==> config.mk <==
export PLATFORM = ihp-sg13g2
export DESIGN_NAME = mem_arbiter
export DESIGN_NICKNAME = d
export VERILOG_FILES = /design/src/rtl/mem_arb_pkg.sv /design/src/rtl/mem_arb_lat_cnt.sv /design/src/rtl/mem_arbiter.sv
export SDC_FILE = /design/constraint.sdc
export NUM_CORES = 1
export LEC_CHECK = 0
export BUFFER_PORTS_ARGS = -buffer_cell sg13g2_buf_2
export CORE_UTILIZATION = 30
export CTS_BUF_LIST = sg13g2_buf_8 sg13g2_buf_16
export DETAILED_ROUTE_END_ITERATION = 7
export HOLD_SLACK_MARGIN = 0.15
export REMOVE_ABC_BUFFERS = 1
export SETUP_SLACK_MARGIN = 0.2
export SYNTH_ARGS = -nofsm -noshare
export SYNTH_HDL_FRONTEND = slang
export SYNTH_SLANG_ARGS = --single-unit
==> constraint.sdc <==
create_clock -name clk -period 7.5 [get_ports clk]
set_input_delay 1.5 -clock clk [delete_from_list [all_inputs] [get_ports clk]]
set_output_delay 1.5 -clock clk [all_outputs]
set_load 0.005 [all_outputs]
==> src/rtl/mem_arb_pkg.sv <==
// -----------------------------------------------------------------------------
// mem_arb_pkg
// Shared definitions for the unified-memory arbiter.
//   state_e      : arbiter FSM encoding (IDLE / ACCESS / RESP)
//   OWN_IF/OWN_DM: grant owner codes
//   CNT_W        : width of the access-latency down-counter
//   lat_load_val : value loaded into the counter on a grant
// -----------------------------------------------------------------------------
package mem_arb_pkg;

    typedef enum logic [1:0] {
        IDLE   = 2'd0,
        ACCESS = 2'd1,
        RESP   = 2'd2
    } state_e;

    localparam logic OWN_IF = 1'b0;
    localparam logic OWN_DM = 1'b1;

    localparam int CNT_W = 4;

    // The counter reaches zero in the last access cycle, so it starts at
    // latency-1.
    function automatic logic [CNT_W-1:0] lat_load_val(input int lat);
        return CNT_W'(lat - 1);
    endfunction

endpackage

==> src/rtl/mem_arb_lat_cnt.sv <==
// -----------------------------------------------------------------------------
// mem_arb_lat_cnt
// Loadable down-counter that times one memory access.
// Ports:
//   clk, rst     : clock, asynchronous active-high reset
//   load_i       : load load_val_i (takes precedence over dec_i)
//   load_val_i   : value to load
//   dec_i        : decrement by one; saturates at zero
//   zero_o       : counter currently equals zero
// -----------------------------------------------------------------------------
module mem_arb_lat_cnt
    import mem_arb_pkg::*;
(
    input  logic             clk,
    input  logic             rst,
    input  logic             load_i,
    input  logic [CNT_W-1:0] load_val_i,
    input  logic             dec_i,
    output logic             zero_o
);

    logic [CNT_W-1:0] cnt_q;
    logic [CNT_W-1:0] cnt_d;

    always_comb begin
        cnt_d = cnt_q;
        if (load_i) begin
            cnt_d = load_val_i;
        end else if (dec_i && (cnt_q != '0)) begin
            cnt_d = cnt_q - CNT_W'(1);
        end
    end

    always_ff @(posedge clk or posedge rst) begin
        if (rst) begin
            cnt_q <= '0;
        end else begin
            cnt_q <= cnt_d;
        end
    end

    assign zero_o = (cnt_q == '0);

endmodule

==> src/rtl/mem_arbiter.sv <==
// -----------------------------------------------------------------------------
// mem_arbiter
// Shares one single-port word memory between the instruction-fetch port (IF)
// and the load/store port (DM). One access at a time: IDLE -> ACCESS
// (MEM_LATENCY cycles) -> RESP (one-cycle ready pulse) -> IDLE.
//
// Handshake: a port raises *_req and holds it, with stable address/data,
// until its *_ready pulse; *_ready is high for exactly one cycle and *_rdata
// is valid only in that cycle (0 otherwise, 0 for stores). Address, write
// enable and write data are latched at grant.
//
// Ports:
//   clk, rst                : clock, asynchronous active-high reset
//   if_req/if_addr          : fetch request and byte address
//   if_rdata/if_ready       : fetched word and completion pulse
//   dm_req/dm_we/dm_addr/dm_wdata : data request (we=1 store)
//   dm_rdata/dm_ready       : load data and completion pulse
//   mem_ce/mem_we/mem_addr/mem_wdata/mem_rdata : memory side
//   dbg_state               : current FSM state, for observation
//
// Build option: define MEM_ARB_RR_EN for round-robin arbitration between
// simultaneous requests; otherwise DM always wins over IF.
// -----------------------------------------------------------------------------
module mem_arbiter
    import mem_arb_pkg::*;
#(
    parameter int MEM_LATENCY = 1,
    parameter int ADDR_W      = 32
) (
    input  logic              clk,
    input  logic              rst,
    input  logic              if_req,
    input  logic [ADDR_W-1:0] if_addr,
    output logic [31:0]       if_rdata,
    output logic              if_ready,
    input  logic              dm_req,
    input  logic              dm_we,
    input  logic [ADDR_W-1:0] dm_addr,
    input  logic [31:0]       dm_wdata,
    output logic [31:0]       dm_rdata,
    output logic              dm_ready,
    output logic              mem_ce,
    output logic              mem_we,
    output logic [ADDR_W-1:0] mem_addr,
    output logic [31:0]       mem_wdata,
    input  logic [31:0]       mem_rdata,
    output logic [1:0]        dbg_state
);

    state_e            state_q;
    logic              owner_q;
    logic [ADDR_W-1:0] addr_q;
    logic [31:0]       wdata_q;
    logic              mem_ce_q;
    logic              mem_we_q;
    logic              if_ready_q;
    logic              dm_ready_q;
    logic [31:0]       if_rdata_q;
    logic [31:0]       dm_rdata_q;

    logic grant_if;
    logic grant_dm;
    logic cnt_zero;

    // Byte-lane bits are never used: the memory is word-addressed.
    logic unused_addr_lsbs;
    assign unused_addr_lsbs = ^{if_addr[1:0], dm_addr[1:0]};

`ifdef MEM_ARB_RR_EN
    logic last_grant_q;
`endif

    always_comb begin
        grant_if = 1'b0;
        grant_dm = 1'b0;
        if (state_q == IDLE) begin
`ifdef MEM_ARB_RR_EN
            if (dm_req && if_req) begin
                // Contention: favour whichever port did not win last time.
                grant_dm = (last_grant_q == OWN_IF);
                grant_if = (last_grant_q == OWN_DM);
            end else begin
                grant_dm = dm_req;
                grant_if = if_req;
            end
`else
            // The load/store is the older instruction, so it wins.
            grant_dm = dm_req;
            grant_if = if_req & ~dm_req;
`endif
        end
    end

    mem_arb_lat_cnt u_lat_cnt (
        .clk        (clk),
        .rst        (rst),
        .load_i     (grant_if | grant_dm),
        .load_val_i (lat_load_val(MEM_LATENCY)),
        .dec_i      (state_q == ACCESS),
        .zero_o     (cnt_zero)
    );

    always_ff @(posedge clk or posedge rst) begin
        if (rst) begin
            state_q    <= IDLE;
            owner_q    <= OWN_IF;
            addr_q     <= '0;
            wdata_q    <= '0;
            mem_ce_q   <= 1'b0;
            mem_we_q   <= 1'b0;
            if_ready_q <= 1'b0;
            dm_ready_q <= 1'b0;
            if_rdata_q <= '0;
            dm_rdata_q <= '0;
`ifdef MEM_ARB_RR_EN
            last_grant_q <= OWN_IF;
`endif
        end else begin
            case (state_q)
                IDLE: begin
                    if (grant_dm) begin
                        owner_q  <= OWN_DM;
                        addr_q   <= {dm_addr[ADDR_W-1:2], 2'b00};
                        wdata_q  <= dm_wdata;
                        mem_we_q <= dm_we;
                        mem_ce_q <= 1'b1;
                        state_q  <= ACCESS;
`ifdef MEM_ARB_RR_EN
                        last_grant_q <= OWN_DM;
`endif
                    end else if (grant_if) begin
                        owner_q  <= OWN_IF;
                        addr_q   <= {if_addr[ADDR_W-1:2], 2'b00};
                        wdata_q  <= '0;
                        mem_we_q <= 1'b0;
                        mem_ce_q <= 1'b1;
                        state_q  <= ACCESS;
`ifdef MEM_ARB_RR_EN
                        last_grant_q <= OWN_IF;
`endif
                    end
                end
                ACCESS: begin
                    // mem_rdata is sampled in the last access cycle.
                    if (cnt_zero) begin
                        mem_ce_q <= 1'b0;
                        mem_we_q <= 1'b0;
                        state_q  <= RESP;
                        if (owner_q == OWN_DM) begin
                            dm_ready_q <= 1'b1;
                            dm_rdata_q <= mem_we_q ? 32'h0 : mem_rdata;
                        end else begin
                            if_ready_q <= 1'b1;
                            if_rdata_q <= mem_rdata;
                        end
                    end
                end
                RESP: begin
                    if_ready_q <= 1'b0;
                    dm_ready_q <= 1'b0;
                    if_rdata_q <= '0;
                    dm_rdata_q <= '0;
                    state_q    <= IDLE;
                end
                default: begin
                    state_q <= IDLE;
                end
            endcase
        end
    end

    assign mem_ce    = mem_ce_q;
    assign mem_we    = mem_we_q;
    assign mem_addr  = addr_q;
    assign mem_wdata = wdata_q;
    assign if_ready  = if_ready_q;
    assign dm_ready  = dm_ready_q;
    assign if_rdata  = if_rdata_q;
    assign dm_rdata  = dm_rdata_q;
    assign dbg_state = state_q;

endmodule
==> metrics.md, run 1 <==
| Metric | Value |
|---|---|
| Run status | complete, but fails checks |
| Violated checks | max-fanout violations |
| Unrepaired setup endpoints after global routing | no |
| Final Hold Fails | 0 |
| Ports | between 200 and 300 |
| Worst-Skew Late Latency | 370 ps |
| Total CTS buffers | 49 |
| Seq cells post-synth | 137 |
| Tapcells | 0 |
| # resized after CTS | 0 |
| Worst setup SP type | input port |
| Nets | 1139 |
| Drt pass-1 iters | 4 |
| Distinct cells, synth | 28 |
| Die width | 235 um |
| Routed vias | 5640 |
| Final WS setup | 4620 ps |
| Synthesized instance count | 662 |
| Die Height | 235 um |
| Period minus WS final | 2880 ps |
| Metal2 wire length | ~13 mm |
| Total grt overflow | 0 |
| Synth warnings | 1 |
| Worst EP required | 7740 ps |
| Drt initial violations | 177 |
| CTS tree | built |
| Pwr dens | 216 nW/um^2 |
| Pleak | 1560 nW |
| Filler instances | approximately 2400 |
| Global Route Usage Sum | 6.92% |
| Post-Syn Area per Cell | 18.1 um^2 |
| Crit path capture type | flip-flop |
| Clock transition at path regs | 20 ps |
| FP Rows | 52 |
| Post-route cell area | 16000 um^2 |
| Routed wl Metal4 | 221 um |
| Max Slew Vio Count | 0 |
| Initial Utilization | 30.6% |
| Kind of critical path | in -> reg |
| Slew headroom | 79.4% |
| Fmax | approximately 0.35 GHz |
| Initial antenna violation count | 0 |
| Finish-stage setup viols | 0 |
| HP Class | reg -> reg |
| Post-Route Setup TNS | 0 ps |
| Vias in the first global route | ~6400 |
| # Post-CTS Setup Buffers | 0 |
| Post-DP HPWL | approximately 23 mm |
| Synthesized area | 12000 um^2 |
| Final period utilization | 38.4% |
| Die Area | 55200 um^2 |
| Largest net degree at the start of global routing | 17 |
| Peak fanout along the critical path | 8 |
| GP Congestion | 0.588 |
| Clk_skew | 5.56 ps |
| First-pass GRT wire length | between 40 and 50 mm |
| Vias/cell | about 5.6 |
| CTS Root Cell | buf_8 |
| Inserted Diodes | 0 |
| Max-cap violation count | 0 |
| Layout area overhead | 33.2% |
| Arrival time worst endpoint | 3120 ps |
| H-tree lvl count | 5 |
| Post-DR wirelength/cell | between 20 and 30 um |
| # hold bufs at CTS | 0 |
| Peak VDD IR | around 4.3 mV |
| Dpl cell area | 14400 um^2 |
| Metal3 routed WL | 15.5 mm |
| Overall routed net length | 29.1 mm |
| Max-fanout violation count | 1 |
| CTS Buffer Depth | 3 |
| Slew @ Worst Pin | 516 ps |
| Routed Antenna Nets | 0 |
| Final Power | 3.44 mW |
| CTS sink count | 137 |
| Share of cells above drive strength 1 | 31.2% |
| Setup WS pre-CTS | 4200 ps |
| Drt drc | 0 |
| Core area | 39200 um^2 |
| Register area share after synthesis | approximately 56% |
| Port-buffer cells | 260 |
## critical path, stage by stage
cell,delay [ps]
buf_2,110
nor2_2,100
nor2_1,280
buf_1,230
buf_1,190
buf_1,210
buf_1,210
buf_1,200
o21ai_1,90
## cells in the final DEF (no fill, tap or decap), types with 3 or more instances in the layout
cell type  count
buf_2        260
dfrbpq_1     137
o21ai_1       98
buf_1         94
and2_1        65
nand3_1       63
mux2_1        62
inv_1         59
a21oi_1       35
buf_8         33
nand2b_1      31
nor2b_1       21
buf_16        16
nor3_1        14
nor2_1         4
or4_1          3
## routing by layer
| metal | vias up | GRT usage (%) | part of all wire (%) |
|---|---|---|---|
| Metal1 | 3016 | - | - |
| Metal2 | 2586 | 14.3 | 46 |
| Metal3 | 38 | 13.4 | 53 |
| Metal4 | 0 | 0 | 0.76 |
| Metal5 | - | 0 | 0 |
## per-stage QoR
stage	hold WS (ps)	instances	utilization, %
after floorplan	275	601	-
after global placement	282	955	36.8
after detailed placement	283	955	36.8
after CTS	292	1013	40.8
after global routing	303	1013	40.8
final	291	1013	40.8
## state kept, by name, summed over array words and instances (netlist names)
register	cells
mem_addr	30
owner_q	1
if_ready	1
if_rdata	32
dm_rdata	32
u_lat_cnt.cnt_q	4
mem_wdata	32
mem_ce	1
dbg_state	2
mem_we	1
dm_ready	1
## worst paths after layout
path | startpoint | to | slack, ps | cells past startpoint
worst min register to register | mem_addr[19] | mem_addr[19] | 290 | 2
worst max register to register | dbg_state[0] | mem_wdata[31] | 5510 | 8
max in group asynchronous | rst | mem_addr[29] | 4850 | 7
worst min-delay path | mem_addr[19] | mem_addr[19] | 290 | 2
min in group asynchronous | rst | if_rdata[23] | 1460 | 2
worst max-delay path | dm_req | mem_wdata[31] | 4620 | 9
## power by group
group	switching, mW	internal (mW)
logic	0.477	0.488
clock network	0.266	0.635
registers	0.114	1.46
total	0.858	2.58
## Yosys cell counts
cell type  count  share of area, %
dfrbpq_1     137                56
o21ai_1       98               7.4
and2_1        65               4.9
nand3_1       63               4.8
mux2_1        62               9.4
inv_1         50               2.3
a21oi_1       35               2.6
buf_1         35               2.1
nand2b_1      31               2.3
nor2b_1       21               1.6
buf_2         17               1.3
nor3_1        14               1.1
buf_8          7               1.4
nor2_1         4              0.24
buf_4          3              0.36
or4_1          3              0.36
a21o_1         2              0.21
mux2_2         2              0.33
nand2_1        2              0.12
nor4_2         2              0.36
or2_1          2              0.15
nand2b_2       1              0.12
nand3b_1       1              0.11
nor2_2         1             0.091
nor4_1         1             0.091
or2_2          1             0.091
or3_1          1              0.11
tielo          1             0.061
## kinds of logic (layout without fill, tap and decap cells)
logic type / Yosys count / after routing / synth area share, %
other cells: 1 / 2 / 0.0606
simple gates: 213 / 213 / 16.5
flops: 137 / 137 / 56.0
buf+inv: 112 / 462 / 7.42
mux: 64 / 64 / 9.72
compound gates: 135 / 135 / 10.3
## cell type report
| class | count | area, um^2 | area share, % |
|---|---|---|---|
| clock buffer | 49 | 1500 | 9.42 |
| tie | 2 | 14.5 | 0.0909 |
| multi-input combinational | 412 | 4380 | 27.4 |
| timing repair buffer | 354 | 3040 | 19.0 |
| inverter | 50 | 272 | 1.70 |
| clock inverter | 9 | 49.0 | 0.307 |
| sequential | 137 | 6710 | 42.0 |
Power figures use the tool's default switching activity.
==> inputs of run 2 (changes only) <==
Clock period 7.5 ns to 2.7 ns, I/O delays scaled along.
==> run 2 against run 1 <==
The flow still finishes with violations (max-fanout violations). Critical path type is now reg -> reg. Die area unchanged. Flip-flop and latch count unchanged. Wire length up 2.2%. Final area up 0.30%. Clock power rose to 2.8 times the previous value. Clock skew up 4.5 ps. Critical path depth down 5. Cell count up 0.59%. Sequential power rose to 2.8 times the previous value. Worst hold slack worse by 0.52 ps. Clock-buffer cell count unchanged.
==> metrics.md, run 2 (synthesized netlist as in run 1, its figures left out) <==
| Metric | Value |
|---|---|
| Run status | complete, but fails checks |
| Violated checks | max-fanout violations |
| Pleak | 1560 nW |
| Kind of critical path | reg -> reg |
| First-pass GRT wire length | roughly 44 mm |
| Non-Filler Instances | 1019 |
| CTS Buffer Depth | 3 |
| Drt pass-1 iters | 4 |
| Unrepaired setup endpoints after global routing | no |
| Slew @ Worst Pin | roughly 530 ps |
| Slew headroom | 78.9% |
| Nets | roughly 1100 |
| Multi-input logic area | 4380 um^2 |
| CTS tree | built |
| FF-to-FF path depth | 4 |
| Arrival time worst endpoint | 1830 ps |
| FF-to-FF Start | u_lat_cnt.cnt_q[1] |
| Fmax | around 0.63 GHz |
| Max Slew Vio Count | 0 |
| Placed Cells | 961 |
| Final period utilization | ~58% |
| Storage element area | 6710 um^2 |
| Die Area | 55200 um^2 |
| Largest net degree at the start of global routing | 17 |
| Total grt overflow | 0 |
| Pwr dens | 598 nW/um^2 |
| Period minus WS final | approximately 1600 ps |
| R2r endpoint | if_rdata[19] |
| Drt initial violations | 214 |
| H-tree lvl count | 5 |
| Drt drc | 0 |
| # hold bufs at CTS | 0 |
| Filler instances | 2415 |
| Tapcells | 0 |
| Commonest non-fill, non-tap cell in the layout | buf_2 |
| Slowest stage delay, CP | 460 ps |
| Core area | 39200 um^2 |
| Die width | 235 um |
| Initial antenna violation count | 0 |
| Worst-Skew Late Latency | 370 ps |
| Crit path launch | u_lat_cnt.cnt_q[1] |
| Total CTS buffers | between 40 and 50 |
| # Post-CTS Setup Buffers | 0 |
| Overall routed net length | 29.7 mm |
| FP Rows | 52 |
| Routed vias | 5669 |
| CP endpoint | if_rdata[19] |
| Die Height | 235 um |
| Metal2 wire length | 14.0 mm |
| Clk_skew | between 10 and 15 ps |
| Peak fanout along the critical path | 8 |
| Vias in the first global route | 6385 |
| Util after Layout | about two fifths |
| Hold Slack | 290 ps |
| # resized after CTS | 0 |
| Layout area overhead | 33.6% |
| Slowest cell on crit path | nor4_2 |
| Crit path capture type | flip-flop |
| Routed wl Metal4 | approximately 80 um |
| Final Hold Fails | 0 |
| Post-Route Setup TNS | 0 ps |
| Post-DP HPWL | around 24 mm |
| CTS Root Cell | buf_8 |
| Finish-stage setup viols | 0 |
| Ports | 267 |
| Max-cap violation count | 0 |
| CTS sink count | approximately 140 |
| R2R Setup Slk | ~1100 ps |
| Final Power | 9.57 mW |
| HP Class | reg -> reg |
| GP Congestion | roughly 0.59 |
| Post-DR wirelength/cell | approximately 29 um |
| Routed Antenna Nets | 0 |
| Metal3 routed WL | 15.7 mm |
| Share of cells above drive strength 1 | between 30% and 40% |
| Initial Utilization | 30.6% |
| Worst EP required | 2950 ps |
| Clock transition at path regs | around 30 ps |
| Vias/cell | approximately 5.6 |
| Inserted Diodes | 0 |
| Most frequent cells in the layout | buf_2, dfrbpq_1, o21ai_1, buf_1, and2_1 |
| Peak VDD IR | approximately 9.7 mV |
| CP Cell Sequence | or3_1, nor4_2, buf_1, mux2_1 |
| Port-buffer cells | 260 |
| Global Route Usage Sum | 7.05% |
| Max-fanout violation count | 1 |
| Worst setup SP type | flip-flop |
-- run 2: cell types whose count changed in the layout (fill, tap and decap cells not counted), sizes merged --
cell | before | now
buf | 403 | 409
-- run 2: worst min path at each step --
stage / from / end / slack (ps) / cells after the start
3_5_place_dp: mem_addr[25] / mem_addr[25] / 280 / 2
6_report: mem_addr[16] / mem_addr[16] / 290 / 2
2_1_floorplan: u_lat_cnt.cnt_q[3] / u_lat_cnt.cnt_q[3] / 280 / 2
4_1_cts: mem_addr[25] / mem_addr[25] / 290 / 2
3_3_place_gp: mem_addr[25] / mem_addr[25] / 280 / 2
5_1_grt: mem_addr[26] / mem_addr[26] / 300 / 2
-- run 2: metal layers --
| layer | vias to the layer above | track usage (%) | part of all wire, % |
|---|---|---|---|
| Metal5 | - | 0 | 0 |
| Metal3 | 23 | 13.5 | 53 |
| Metal4 | 0 | 0 | 0.27 |
| Metal1 | 3030 | - | - |
| Metal2 | 2616 | 14.7 | 47 |
-- run 2: worst max-delay path, delay by kind of cell (launching register included) --
kind / cells / cell delay (ps)
multiplexers: 1 / 220
buffers and inverters: 1 / 330
flip-flops: 1 / 210
AND/OR/NAND/NOR: 2 / 700
-- run 2: power breakdown --
group	internal [mW]	total (mW)	switching, mW
sequential	4.06	4.38	0.322
clock	1.76	2.50	0.737
combinational	1.36	2.69	1.33
total	7.18	9.57	2.39
-- run 2: area by class of cell --
cell class / instances / area share, %
tie cells: 2 / 0.0906
inverters: 50 / 1.70
flip-flops and latches: 137 / 41.9
clock inverters: 9 / 0.306
multi-input cells: 412 / 27.3
clock buffers: 49 / 9.39
repair buffers: 360 / 19.3
-- run 2: through the flow --
step	area (um^2)	setup slack (ps)
global placement	14500	910
floorplan	11400	-387
global route	16000	986
CTS	16000	1080
finish	16000	1120
detailed placement	14500	894
